## src/rtl/keypad_scanner.sv

```systemverilog
// 4x4 active-low matrix keypad scanner with per-column dwell, press/release debounce
// and a one-cycle KeyValid strobe. Define KEYPAD_REPEAT_EN to enable typematic repeat while held.
module keypad_scanner #(
  parameter int unsigned SCAN_TICKS     = 2,
  parameter int unsigned DEBOUNCE_COUNT = 4
) (
  input  logic       Clk,
  input  logic       Reset,
  input  logic       En,
  input  logic [3:0] Row,
  output logic [3:0] Col,
  output logic [3:0] Key,
  output logic       KeyValid,
  output logic       KeyHeld
);

  typedef enum logic [1:0] {SCAN, DEBOUNCE, HELD} state_t;

  localparam logic [7:0] DWELL_LAST = 8'(SCAN_TICKS - 1);
  localparam logic [7:0] DEB_TARGET = 8'(DEBOUNCE_COUNT);

  state_t     state_q, state_d;
  logic [3:0] sync1_q, sync2_q;
  logic [7:0] dwell_q, dwell_d;
  logic [7:0] deb_cnt_q, deb_cnt_d;
  logic [7:0] rel_cnt_q, rel_cnt_d;
  logic [1:0] col_idx_q, col_idx_d;
  logic [1:0] cand_q, cand_d;
  logic [3:0] col_q, col_d;
  logic [3:0] key_q, key_d;
  logic       valid_q, valid_d;
  logic       held_q, held_d;

  logic       sample;
  logic       any_low;
  logic [1:0] low_idx;
  logic [1:0] nxt_idx;

`ifdef KEYPAD_REPEAT_EN
  localparam logic [3:0] REPEAT_DELAY = 4'd8;
  localparam logic [3:0] REPEAT_RATE  = 4'd4;
  logic [3:0] rep_cnt_q, rep_cnt_d;
`endif

  assign sample  = En && (dwell_q == DWELL_LAST);
  assign any_low = (sync2_q != 4'b1111);
  assign nxt_idx = col_idx_q + 2'd1;

  // Lowest-index low row wins so simultaneous keys in one column resolve deterministically.
  always_comb begin
    if (!sync2_q[0])      low_idx = 2'd0;
    else if (!sync2_q[1]) low_idx = 2'd1;
    else if (!sync2_q[2]) low_idx = 2'd2;
    else                  low_idx = 2'd3;
  end

  always_comb begin
    state_d   = state_q;
    dwell_d   = dwell_q;
    deb_cnt_d = deb_cnt_q;
    rel_cnt_d = rel_cnt_q;
    col_idx_d = col_idx_q;
    cand_d    = cand_q;
    col_d     = col_q;
    key_d     = key_q;
    valid_d   = 1'b0;
    held_d    = held_q;
`ifdef KEYPAD_REPEAT_EN
    rep_cnt_d = rep_cnt_q;
`endif

    if (En) dwell_d = sample ? 8'd0 : dwell_q + 8'd1;

    if (sample) begin
      case (state_q)
        SCAN: begin
          if (any_low) begin
            cand_d = low_idx;
            if (DEBOUNCE_COUNT == 1) begin
              key_d     = {low_idx, col_idx_q};
              valid_d   = 1'b1;
              held_d    = 1'b1;
              state_d   = HELD;
              deb_cnt_d = 8'd0;
              rel_cnt_d = 8'd0;
`ifdef KEYPAD_REPEAT_EN
              rep_cnt_d = 4'd0;
`endif
            end else begin
              deb_cnt_d = 8'd1;
              state_d   = DEBOUNCE;
            end
          end else begin
            col_idx_d = nxt_idx;
            col_d     = ~(4'b0001 << nxt_idx);
          end
        end
        DEBOUNCE: begin
          if (any_low && (low_idx == cand_q)) begin
            if (deb_cnt_q + 8'd1 == DEB_TARGET) begin
              key_d     = {cand_q, col_idx_q};
              valid_d   = 1'b1;
              held_d    = 1'b1;
              state_d   = HELD;
              deb_cnt_d = 8'd0;
              rel_cnt_d = 8'd0;
`ifdef KEYPAD_REPEAT_EN
              rep_cnt_d = 4'd0;
`endif
            end else begin
              deb_cnt_d = deb_cnt_q + 8'd1;
            end
          end else begin
            state_d   = SCAN;
            deb_cnt_d = 8'd0;
            col_idx_d = nxt_idx;
            col_d     = ~(4'b0001 << nxt_idx);
          end
        end
        HELD: begin
          if (sync2_q[cand_q]) begin
            if (rel_cnt_q + 8'd1 == DEB_TARGET) begin
              held_d    = 1'b0;
              state_d   = SCAN;
              rel_cnt_d = 8'd0;
              col_idx_d = nxt_idx;
              col_d     = ~(4'b0001 << nxt_idx);
            end else begin
              rel_cnt_d = rel_cnt_q + 8'd1;
            end
`ifdef KEYPAD_REPEAT_EN
            rep_cnt_d = 4'd0;
`endif
          end else begin
            rel_cnt_d = 8'd0;
`ifdef KEYPAD_REPEAT_EN
            // After the first repeat the counter restarts part-way so later pulses come every REPEAT_RATE.
            if (rep_cnt_q + 4'd1 == REPEAT_DELAY) begin
              valid_d   = 1'b1;
              rep_cnt_d = REPEAT_DELAY - REPEAT_RATE;
            end else begin
              rep_cnt_d = rep_cnt_q + 4'd1;
            end
`endif
          end
        end
        default: state_d = SCAN;
      endcase
    end
  end

  always_ff @(posedge Clk) begin
    if (!Reset) begin
      state_q   <= SCAN;
      sync1_q   <= 4'b1111;
      sync2_q   <= 4'b1111;
      dwell_q   <= 8'd0;
      deb_cnt_q <= 8'd0;
      rel_cnt_q <= 8'd0;
      col_idx_q <= 2'd0;
      cand_q    <= 2'd0;
      col_q     <= 4'b1110;
      key_q     <= 4'd0;
      valid_q   <= 1'b0;
      held_q    <= 1'b0;
`ifdef KEYPAD_REPEAT_EN
      rep_cnt_q <= 4'd0;
`endif
    end else begin
      state_q   <= state_d;
      sync1_q   <= Row;
      sync2_q   <= sync1_q;
      dwell_q   <= dwell_d;
      deb_cnt_q <= deb_cnt_d;
      rel_cnt_q <= rel_cnt_d;
      col_idx_q <= col_idx_d;
      cand_q    <= cand_d;
      col_q     <= col_d;
      key_q     <= key_d;
      valid_q   <= valid_d;
      held_q    <= held_d;
`ifdef KEYPAD_REPEAT_EN
      rep_cnt_q <= rep_cnt_d;
`endif
    end
  end

  assign Col      = col_q;
  assign Key      = key_q;
  assign KeyValid = valid_q;
  assign KeyHeld  = held_q;

endmodule

```

## config.mk

```make
export PLATFORM = ihp-sg13g2
export DESIGN_NAME = keypad_scanner
export DESIGN_NICKNAME = d
export VERILOG_FILES = /design/src/rtl/keypad_scanner.sv
export SDC_FILE = /design/constraint.sdc
export NUM_CORES = 1
export LEC_CHECK = 0
export BUFFER_PORTS_ARGS = -buffer_cell sg13g2_buf_2
export CAP_MARGIN = 20
export CORE_AREA = 30 30 133 136
export DETAILED_ROUTE_END_ITERATION = 7
export DIE_AREA = 0 0 163 166
export PLACE_DENSITY = 0.64
export SLEW_MARGIN = 5
export SYNTH_ARGS = -nofsm -noshare
export SYNTH_HDL_FRONTEND = slang
export SYNTH_SLANG_ARGS = --single-unit
```

## constraint.sdc

```tcl
create_clock -name Clk -period 4.34 [get_ports Clk]
set_clock_uncertainty 0.15 [all_clocks]
set_input_delay 0.217 -clock Clk [delete_from_list [all_inputs] [get_ports Clk]]
set_output_delay 0.217 -clock Clk [all_outputs]
set_load 0.05 [all_outputs]
```

After elaboration in Yosys (flattened, before gate mapping)
Cells that the tools add are included.

Order comparisons: 1. Mux-type cells: 37. Shift-type cells: 1. Add/subtract/negate cells: 4. Bitwise logic cells: 1. Reductions and logical operators: 14. Equal/unequal tests: 15.

Operators by type and width (count): 2-to-1 mux 8 bit (8); case mux 8 bit (2 select lines) (2); adder 8 x 1 -> 8 bit (second input constant) (3); 2-to-1 mux 2 bit (11); equality test 8 x 3 -> 1 bit (second input constant) (2); 2-to-1 mux 4 bit (4); != test 2 bit (second input constant) (7); case mux 2 bit (3 select lines) (2); case mux 4 bit (3 select lines) (1); AND reduction 4 bit (3); AND reduction 6 bit (2); equality test 8 x 1 -> 1 bit (second input constant) (1); 2-to-1 mux 1 bit (7); AND reduction 3 bit (2); AND reduction 5 bit (1); != test 4 bit (second input constant) (1); inverter 4 bit (1); nonzero test 2 bit (2); << shifter 1 x 2 -> 4 bit (first input constant) (1); < comparator 2 x 3 -> 1 bit (second input constant) (1); != test 3 bit (second input constant) (1); nonzero test 3 bit (1); adder 2 x 1 -> 2 bit (second input constant) (1); binary-select mux 1 bit (select 2 bit) (1); 6 further kinds (7).

Output and inout port bits: 10. Register bits: 48. Word-level logic and storage cells: 85.

Depth between registers and ports, before layout
Gate-level depths: netlist (run 1).

Word-level depth: 7. Gate-level depth with buffers: 8.

Least setup slack after synthesis (run 1)
No wires, ideal clock.

Path kind: register to register. Start: register dwell_q[4]. End: register key_q[0] (netlist: Key[0]). Path buffers: 2. Arrival time: 1.135 ns. Slack: 2.938 ns. Stages on the path, launching flop included: 9. Setup time: 0.117 ns. Clock period less this slack: 1.402 ns. Path through: dfrbpq_1 -> nor4_2 -> and4_1 -> buf_2 -> and2_1 -> and2_1 -> buf_4 -> mux2_1 -> and2_1.

Cells in the longest elaborated chain, start to end: 3.

RTL lines: from (decl) (RTL line 24) `logic [7:0] dwell_q, dwell_d;`; from (signal assigned) (RTL line 173) `dwell_q <= dwell_d;`; equality test 8 x 1 -> 1 bit (RTL line 45) `assign sample = En && (dwell_q == DWELL_LAST);`; logical AND 1 bit (RTL line 45); AND reduction 4 bit (no source line); to (signal assigned) (RTL line 179) `key_q <= key_d;`; to (decl) (RTL line 30) `logic [3:0] key_q, key_d;`.

No other way between the ends. A chain may end at the register's enable or synchronous reset.

Final worst setup path (run 1)
Start: register dwell_q[4]. End: register deb_cnt_q[5].

Cells in the longest elaborated chain, start to end: 3.

RTL lines: equality test 8 x 1 -> 1 bit (RTL line 45); logical AND 1 bit (RTL line 45); AND reduction 3 bit (no source line); to (signal assigned) (RTL line 174) `deb_cnt_q <= deb_cnt_d;`; to (decl) (RTL line 25) `logic [7:0] deb_cnt_q, deb_cnt_d;`.

No other way between the ends.

==> results of run 1 <==
[power groups by stage]
stage          Combinational, mW  Sequential [mW]  Clock (mW)
6_report                  0.0483            0.604       0.170
5_1_grt                   0.0539            0.604       0.193
4_1_cts                   0.0479            0.604       0.177
3_5_place_dp              0.0455            0.612           0
3_3_place_gp              0.0453            0.611           0
2_1_floorplan             0.0335            0.613           0
[cell usage in the layout, fill, tap and decap left out, types with 4 or more instances in the layout]
cell type,netlist,routed
nand2b_1,15,15
a21o_1,4,4
mux2_1,6,6
nand4_1,8,8
dfrbpq_1,48,48
nor2b_1,5,5
nand3_1,14,14
nor2_1,32,32
a221oi_1,4,4
o21ai_1,24,24
dlygate4sd3_1,0,4
buf_1,8,9
tiehi,1,48
and2_1,13,13
inv_1,9,9
buf_4,3,9
nor3_1,9,9
nand2_1,22,22
xnor2_1,6,6
buf_2,2,16
a21oi_1,21,21
[repair_timing]
item / in CTS / in global routing
hold endpoints to repair: 4 / 0
setup endpoints to repair: 0 / 0
hold buffers: 4 / 0
[flip-flops by register name, summed over array words and instances, names as in the netlist]
register	count
Col	4
KeyHeld	1
KeyValid	1
rel_cnt_q	8
deb_cnt_q	8
Key	4
sync1_q	4
cand_q	2
col_idx_q	2
sync2_q	4
dwell_q	8
state_q	2
[final timing paths]
path | end | slack (ns) | depth (start not counted) | startpoint
setup / recovery | deb_cnt_q[5] | 2.63 | 7 | dwell_q[4]
hold / removal | dwell_q[0] | 0.06 | 3 | En
setup reg to reg | deb_cnt_q[5] | 2.63 | 7 | dwell_q[4]
hold reg to reg | sync2_q[0] | 0.12 | 1 | sync1_q[0]
[area by class of cell]
cell class / instances / area (um^2) / share of cell area
Sequential cell: 48 / 2350 / 0.446
Tie cell: 48 / 348 / 0.0661
Multi-Input combinational cell: 212 / 2110 / 0.401
Clock buffer: 9 / 131 / 0.0248
Inverter: 9 / 49.0 / 0.00930
Timing Repair Buffer: 29 / 276 / 0.0524
[cell families (layout without fill, tap and decap cells)]
family                 Yosys count  in the layout  synth area share
other                            1             48           0.00156
multiplexers                     7              7            0.0317
buffers and inverters           22             47            0.0364
AND/OR/NAND/NOR                140            140             0.276
flip-flops                      48             48             0.507
AO/OA/AOI/OAI                   56             56             0.119
XOR/XNOR                         9              9            0.0282
[through the flow]
step,hold WS [ns],instances
after floorplan,0.103,330
after global placement,0.105,342
after detailed placement,0.105,342
after CTS,0.0467,355
after global routing,0.0441,355
final,0.0580,355
[layer usage]
metal   track usage  up-vias  part of all wire
Metal4            0        0             0.010
Metal1            -     1120                 -
Metal3       0.0602       29              0.44
Metal5            0        -                 0
Metal2       0.0933      856              0.55
[critical path, delay by kind of cell, from the launching register on]
kind                   cells  cell delay, ns
buffers and inverters      1            0.21
and+or+nand+nor            4            0.57
AOI/OAI and AO/OA          2            0.44
DFF                        1            0.21
==> flow_metrics.py, run 1 <==
metrics = {
    "run_status": {
        "status": "complete, no violations",
    },
    "timing": {
        "fin_setup_tns_ns": 0,
        "timing.final.max_slew_violations": 0,
        "max_slew.worst_pin.slew_ns": 0.451,
        "period_minus_slack_ns": 1.71,
        "fin_crit_sh": 0.394,
        "final-hold-violation-count": 0,
        "setup_viol": 0,
        "rsz0062_at_grt": "false",
        "fmax_mhz": 585,
        "drv_fanout": 0,
        "slew_headroom": 0.820,
        "fin_ws_ns": 2.63,
    },
    "detailed_routing": {
        "drt-initial-drc-count": 74,
        "vias": 2005,
        "wl_metal3_um": 3130,
        "ant_nets": 0,
        "drt_pass1_iterations": 6,
        "dr_wl_metal4_um": 71,
        "detail_route.vias_per_cell": 5.65,
        "routed_wl_um": 7110,
        "wl_per_cell_um": 20.0,
        "drc_errors": 0,
        "metal2Wirelength_um": 3900,
    },
    "floorplanning": {
        "die_h_um": 166,
        "pin_count": 17,
        "rows": 27,
        "die_w_um": 163,
        "initial_core_util": 0.443,
        "coreArea_mm2": 0.0105,
        "taps": 0,
        "die-area_mm2": 0.0271,
    },
    "power": {
        "powerDensity_mw_per_mm2": 156,
        "pwr-share-comb": 0.059,
        "clkPwrFrac": 0.207,
        "p_int_mw": 0.693,
        "switching_share": 0.157,
        "power_frac_seq": 0.734,
        "finalPower_mw": 0.822,
        "irDropWorstVdd_v": 0.00137,
        "power.switching_mw": 0.129,
        "p_leak_nw": 345,
    },
    "cts": {
        "clk_path_buf_depth": 2,
        "numCtsBuffers": 9,
        "clockRootBuffer": "buf_4",
        "cts_resized": 0,
        "insertion_delay_ns": 0.23,
        "clock_sinks": 48,
        "path_clk_slew_ns": 0.04,
        "htreeDepth": 3,
        "cts_post_setup_buffers_inserted": 0,
        "tritoncts": "done",
    },
    "yosys": {
        "synth_warnings": 1,
        "synth_seq_cells": 48,
        "yosysSeqAreaShare": 0.507,
        "yosysMostFrequentCell": "dfrbpq_1",
        "yosys.cell_types.count": 34,
        "synth_ff_type": "dfrbpq_1",
        "syn-cell-area_mm2": 0.00464,
        "synth_commonest_cells": "48 x dfrbpq_1, 32 x nor2_1, 24 x o21ai_1",
        "yosysTopAreaCell": "dfrbpq_1",
        "syn_inst": 283,
        "yosysTopAreaCellShare": 0.507,
        "synthTopCellsByArea": "dfrbpq_1 51%, nor2_1 5.0%, o21ai_1 4.7%",
        "synth.avg_cell_area_um2": 16.4,
    },
    "global_routing": {
        "grt_util_all_layers": 0.0376,
        "antenna_found_initial": 0,
        "grt_pass1_vias": 2006,
        "grt_max_degree": 9,
        "grt-ovfl-total": 0,
        "grt_first_pass_wirelength_um": 11900,
    },
    "cells_and_area": {
        "n_antenna_cell": 0,
        "utilization": 0.502,
        "fill_cells": 612,
        "final_nets": 364,
        "fin_area_mm2": 0.00527,
        "area_delta_synth_final_pct": 13.5,
        "drive_gt1_frac": 0.0873,
    },
    "critical_path": {
        "critical_path.slowest_cell": "nand4_1",
        "crit_required_ns": 4.31,
        "cp_max_fo": 8,
        "arrival_ns": 1.68,
        "cpMostUsedCell": "nor2_1",
        "path_class": "flop to flop",
        "cp-end-kind": "flop",
        "start_kind": "flop",
        "path_cells": "nor4_2 > nand4_1 > buf_1 > nor2_1 > o21ai_1 > a221oi_1 > nor2_1",
        "cpPeakStageDelay_ns": 0.27,
    },
    "placed_design": {
        "dp_slack_ns": 2.63,
        "dp_hpwl_um": 5250,
        "postPlaceCellArea_mm2": 0.00507,
        "place.gp.congestion": 0.478,
        "portBuffers": 16,
    },
    "job": {
        "cap_viol_max_count": 0,
    },
    "worst_hold_path": {
        "min-delay-path-class": "primary input to flop",
    },
}
No activity file was read; power rests on OpenSTA's default activity.
==> run 2: changes to the inputs <==
clock period = 1.65 ns   (was 4.34 ns; I/O delays follow)
==> run 2 against run 1 <==
Final cell count is 3.4% higher. Routed wire length is 4.5% higher. Total power grew to 2.6 times the previous value. Combinational power grew to 2.8 times the previous value.
==> flow_metrics.py, run 2 (synthesis results as in run 1) <==
metrics = {
    "detailed_routing": {
        "drc_errors": 0,
        "wl_per_cell_um": 20.2,
        "detail_route.vias_per_cell": 5.72,
        "vias": 2100,
        "drt-initial-drc-count": 92,
        "drt_pass1_iterations": 4,
        "ant_nets": 0,
        "routed_wl_um": 7430,
    },
    "timing": {
        "fin_crit_sh": 0.933,
        "period_minus_slack_ns": 1.54,
        "max_slew.worst_pin.slew_ns": 0.360,
        "drv_fanout": 0,
        "slew_headroom": 0.856,
        "timing.final.max_slew_violations": 0,
        "final-hold-violation-count": 0,
        "setup_viol": 0,
        "fmax_mhz": 649,
    },
    "cts": {
        "htreeDepth": 3,
        "clock_sinks": 48,
        "clk_path_buf_depth": 2,
        "path_clk_slew_ns": 0.04,
        "insertion_delay_ns": 0.23,
        "numCtsBuffers": 9,
        "clockRootBuffer": "buf_4",
        "cts_post_setup_buffers_inserted": 0,
        "tritoncts": "done",
    },
    "placed_design": {
        "portBuffers": 16,
        "place.gp.congestion": 0.478,
        "dp_hpwl_um": 5420,
        "postPlaceCellArea_mm2": 0.00515,
    },
    "floorplanning": {
        "coreArea_mm2": 0.0105,
        "taps": 0,
        "die-area_mm2": 0.0271,
        "rows": 27,
        "initial_core_util": 0.443,
        "pin_count": 17,
        "die_h_um": 166,
        "die_w_um": 163,
    },
    "cells_and_area": {
        "n_antenna_cell": 0,
        "final_nets": 376,
        "utilization": 0.513,
        "fin_area_mm2": 0.00538,
        "drive_gt1_frac": 0.0899,
        "reg_top3": "deb_cnt_q x8, dwell_q x8, rel_cnt_q x8",
        "final_cell_mix": "48 x dfrbpq_1, 48 x tiehi, 32 x nor2_1, 24 x o21ai_1, 22 x nand2_1",
        "area_delta_synth_final_pct": 15.9,
    },
    "global_routing": {
        "grt-ovfl-total": 0,
        "antenna_found_initial": 0,
        "grt_pass1_vias": 2039,
        "grt_util_all_layers": 0.0384,
        "grt_first_pass_wirelength_um": 12000,
        "grt_max_degree": 9,
    },
    "power": {
        "switching_share": 0.158,
        "p_int_mw": 1.83,
        "irDropWorstVdd_v": 0.00243,
        "powerDensity_mw_per_mm2": 404,
        "clkPwrFrac": 0.206,
        "power_frac_seq": 0.731,
        "p_leak_nw": 335,
        "pwr-share-comb": 0.062,
        "power.switching_mw": 0.343,
    },
    "run_status": {
        "status": "complete, no violations",
    },
    "critical_path": {
        "arrival_ns": 1.49,
        "start_kind": "flop",
        "path_class": "flop to flop",
        "cp_max_fo": 7,
        "crit_required_ns": 1.60,
        "cp-end-kind": "flop",
    },
    "job": {
        "cap_viol_max_count": 0,
    },
    "worst_hold_path": {
        "min-delay-path-class": "flop to flop",
    },
}
## run 2: timing repair
item,in CTS,in global routing
endpoints found under the setup margin,0,1
hold buffers,6,0
gates resized for setup,0,1
endpoints found under the hold margin,12,0
## run 2: stage by stage
step | worst slack, ns | total power, mW | TNS, ns | hold slack [ns] | cells
floorplan | 0.248 | 1.70 | 0 | 0.0293 | 330
global placement | 0.125 | 1.73 | 0 | 0.0929 | 352
detailed placement | 0.0753 | 1.73 | 0 | 0.0941 | 352
CTS | 0.0595 | 2.20 | 0 | 0.117 | 367
global route | -0.00140 | 2.25 | -0.00140 | 0.122 | 367
finish | 0.110 | 2.17 | 0 | 0.116 | 367
## run 2: power by group through the flow
stage,logic (mW),clock network (mW),registers [mW]
6_report,0.135,0.448,1.59
5_1_grt,0.151,0.511,1.59
3_5_place_dp,0.124,0,1.61
2_1_floorplan,0.0879,0,1.61
4_1_cts,0.134,0.476,1.59
3_3_place_gp,0.123,0,1.61
## run 2: layout make-up
| class | count | area, um^2 |
|---|---|---|
| Fill cell | 626 | 5110 |
| Tie cell | 48 | 348 |
| Clock buffer | 9 | 131 |
| Inverter | 9 | 49.0 |
| Sequential cell | 48 | 2350 |
| Timing Repair Buffer | 41 | 385 |
| Multi-Input combinational cell | 212 | 2110 |
## run 2: worst paths after layout
| kind | from | endpoint | slack, ns | cells after the start |
|---|---|---|---|---|
| worst max-delay path | dwell_q[4] | Col[1] | 0.11 | 8 |
| worst min-delay path | sync1_q[1] | sync2_q[1] | 0.12 | 1 |
| worst max register to register | dwell_q[4] | Col[1] | 0.11 | 8 |
| worst min register to register | sync1_q[1] | sync2_q[1] | 0.12 | 1 |
## run 2: critical path, cell delays in order (launching register included)
cell and delay [ns]:
dfrbpq_1 0.22, nor4_2 0.19, nand4_1 0.15, buf_2 0.13
buf_1 0.12, buf_1 0.13, or3_1 0.16, o21ai_1 0.04
nand4_1 0.12
## run 2: routing by layer
layer / wire length, um / track usage
Metal2: 4030 / 0.0972
Metal3: 3260 / 0.0599
Metal4: 135 / 0
Metal5: 0 / 0
==> run 3: changes to the inputs <==
ABC_AREA = 1   (was unset)
CORE_AREA = 30 30 126 129   (was 30 30 133 136)
DIE_AREA = 0 0 156 159   (was 0 0 163 166)
PLACE_DENSITY = 0.7   (was 0.64)
==> run 3 against run 2 <==
Sequential share of layout area is 0.63 points higher. Die area is 8.3% lower. Sequential power hardly changed. Flip-flop and latch count stayed put. Synthesized cell count is 3.2% higher. Clock power is 4.5% lower. Via count is 6.0% lower. Final cell count is 6.8% higher. First-iteration DRC count is 9.8% lower. Routed wire length is 13% lower. Critical path depth is 5 higher.
==> flow_metrics.py, run 3 <==
metrics = {
    "cells_and_area": {
        "multiInputGateArea_mm2": 0.00184,
        "n_antenna_cell": 0,
        "reg_top3": "deb_cnt_q x8, dwell_q x8, rel_cnt_q x8",
        "utilization": 0.566,
        "fin_area_mm2": 0.00532,
        "drive_gt1_frac": 0.145,
        "area_delta_synth_final_pct": 18.4,
        "final_cell_mix": "48 x tiehi, 44 x dfrbpq_1, 44 x nand2_1, 30 x inv_1, 28 x nor2_1",
        "layout_commonest_cell": "tiehi",
        "register_area_mm2": 0.00236,
        "fill_cells": 535,
        "final_nets": 401,
    },
    "timing": {
        "fin_ws_ns": 0.0842,
        "rsz0062_at_grt": "true",
        "final-hold-violation-count": 0,
        "period_minus_slack_ns": 1.57,
        "fmax_mhz": 639,
        "fin_crit_sh": 0.949,
        "setup_viol": 0,
        "whs_ns": 0.115,
        "timing.final.max_slew_violations": 0,
        "slew_headroom": 0.912,
        "max_slew.worst_pin.slew_ns": 0.221,
        "drv_fanout": 0,
    },
    "critical_path": {
        "crit_required_ns": 1.61,
        "cp-end-kind": "flop",
        "path_class": "flop to flop",
        "arrival_ns": 1.53,
        "start_kind": "flop",
        "cp_max_fo": 7,
    },
    "power": {
        "p_leak_nw": 275,
        "power.switching_mw": 0.321,
        "irDropWorstVdd_v": 0.00312,
        "clkPwrFrac": 0.199,
        "powerDensity_mw_per_mm2": 404,
        "finalPower_mw": 2.15,
        "power_frac_seq": 0.740,
        "p_int_mw": 1.83,
        "switching_share": 0.150,
        "pwr-share-comb": 0.061,
    },
    "global_routing": {
        "grt_max_degree": 9,
        "grt_first_pass_wirelength_um": 10900,
        "grt_pass1_vias": 1991,
        "antenna_found_initial": 0,
        "grt_util_all_layers": 0.0379,
        "grt-ovfl-total": 0,
    },
    "yosys": {
        "synth_ff_type": "dfrbpq_1",
        "synth_commonest_cells": "48 x dfrbpq_1, 45 x nand2_1, 30 x inv_1",
        "syn-cell-area_mm2": 0.00449,
        "synth.avg_cell_area_um2": 15.4,
        "yosys.cell_types.count": 33,
        "yosysTopAreaCell": "dfrbpq_1",
        "yosysSeqAreaShare": 0.524,
        "synth_warnings": 1,
        "synth_seq_cells": 48,
        "synthTopCellsByArea": "dfrbpq_1 52%, nand2_1 7.3%, a21oi_1 5.1%",
        "syn_inst": 292,
        "yosysMostFrequentCell": "dfrbpq_1",
        "yosysTopAreaCellShare": 0.524,
    },
    "cts": {
        "path_clk_slew_ns": 0.04,
        "clk_path_buf_depth": 2,
        "insertion_delay_ns": 0.22,
        "tritoncts": "done",
        "numCtsBuffers": 9,
        "clockRootBuffer": "buf_4",
        "clock_sinks": 48,
        "htreeDepth": 3,
    },
    "placed_design": {
        "dp_hpwl_um": 5060,
        "portBuffers": 16,
        "place.gp.congestion": 0.477,
        "postPlaceCellArea_mm2": 0.00500,
        "dp_slack_ns": 0.0179,
    },
    "detailed_routing": {
        "drc_errors": 0,
        "vias": 1975,
        "drt-initial-drc-count": 83,
        "ant_nets": 0,
        "detail_route.vias_per_cell": 5.04,
        "wl_per_cell_um": 16.5,
        "routed_wl_um": 6460,
        "drt_pass1_iterations": 4,
    },
    "floorplanning": {
        "die_w_um": 156,
        "die-area_mm2": 0.0248,
        "pin_count": 17,
        "rows": 26,
        "die_h_um": 159,
        "initial_core_util": 0.478,
        "coreArea_mm2": 0.00939,
        "taps": 0,
    },
    "job": {
        "cap_viol_max_count": 0,
    },
    "worst_hold_path": {
        "min-delay-path-class": "flop to flop",
    },
    "run_status": {
        "status": "complete, no violations",
    },
}
## run 3: cell count changes in the layout (fill, tap and decap cells not counted), sizes merged, moves of 6 or more
cell	previous run	this run
nand2	22	51
inv	9	31
and2	13	2
buf	44	55
a21oi	22	28
mux2	6	0
## run 3: area by class of cell
cell class | count | share of cell area
clock buffers | 9 | 0.0246
inverters | 31 | 0.0321
multi-input cells | 204 | 0.345
flip-flops and latches | 48 | 0.444
tie cells | 48 | 0.0655
repair buffers | 52 | 0.0887
## run 3: stage by stage
stage,TNS (ns),std cells
floorplan,0,339
global placement,0,368
detailed placement,0,368
CTS,0,383
global route,-0.115,392
finish,0,392
## run 3: per-layer routing
layer   global-route usage  vias to the layer above  wire, um
Metal5                   0                        -         0
Metal4                   0                        0       217
Metal3              0.0574                       34      2610
Metal2              0.0981                      794      3630
Metal1                   -                     1147         -
## run 3: critical path, cell delays in order, from the launching register on
cell	delay, ns
dfrbpq_2	0.20
nand2_2	0.07
nor2_2	0.06
nand2_2	0.07
nor2_2	0.08
nand3_1	0.12
buf_1	0.11
nand2b_2	0.04
nand2_2	0.05
nand3_1	0.06
o21ai_1	0.12
buf_2	0.15
o21ai_1	0.13
nor2b_2	0.05
## run 3: final timing paths
| path | from | to | slack (ns) | cells past startpoint |
|---|---|---|---|---|
| hold / removal | sync1_q[3] | sync2_q[3] | 0.12 | 1 |
| setup reg to reg | deb_cnt_q[1] | rel_cnt_q[2] | 0.08 | 13 |
| hold reg to reg | sync1_q[3] | sync2_q[3] | 0.12 | 1 |
| setup / recovery | deb_cnt_q[1] | rel_cnt_q[2] | 0.08 | 13 |
## run 3: logic make-up (layout without fill, tap and decap cells)
| logic type | after synthesis | count (layout) | share of synthesized area |
|---|---|---|---|
| xor+xnor | 1 | 1 | 0.00323 |
| other cells | 1 | 48 | 0.00162 |
| buf+inv | 39 | 92 | 0.0667 |
| flops | 48 | 48 | 0.524 |
| simple gates | 152 | 152 | 0.297 |
| compound gates | 51 | 51 | 0.108 |
## run 3: power groups by stage
| stage | Sequential (mW) | Clock, mW | Combinational (mW) |
|---|---|---|---|
| 3_5_place_dp | 1.61 | 0 | 0.118 |
| 6_report | 1.59 | 0.428 | 0.131 |
| 5_1_grt | 1.59 | 0.491 | 0.148 |
| 3_3_place_gp | 1.61 | 0 | 0.117 |
| 2_1_floorplan | 1.61 | 0 | 0.0818 |
| 4_1_cts | 1.59 | 0.452 | 0.127 |
## run 3: timing repair
item / in CTS / in global routing
setup endpoints to repair: 0 / 16
endpoints found under the hold margin: 10 / 0
setup buffers: 0 / 9
resized for setup: 0 / 9
hold buffers: 6 / 0
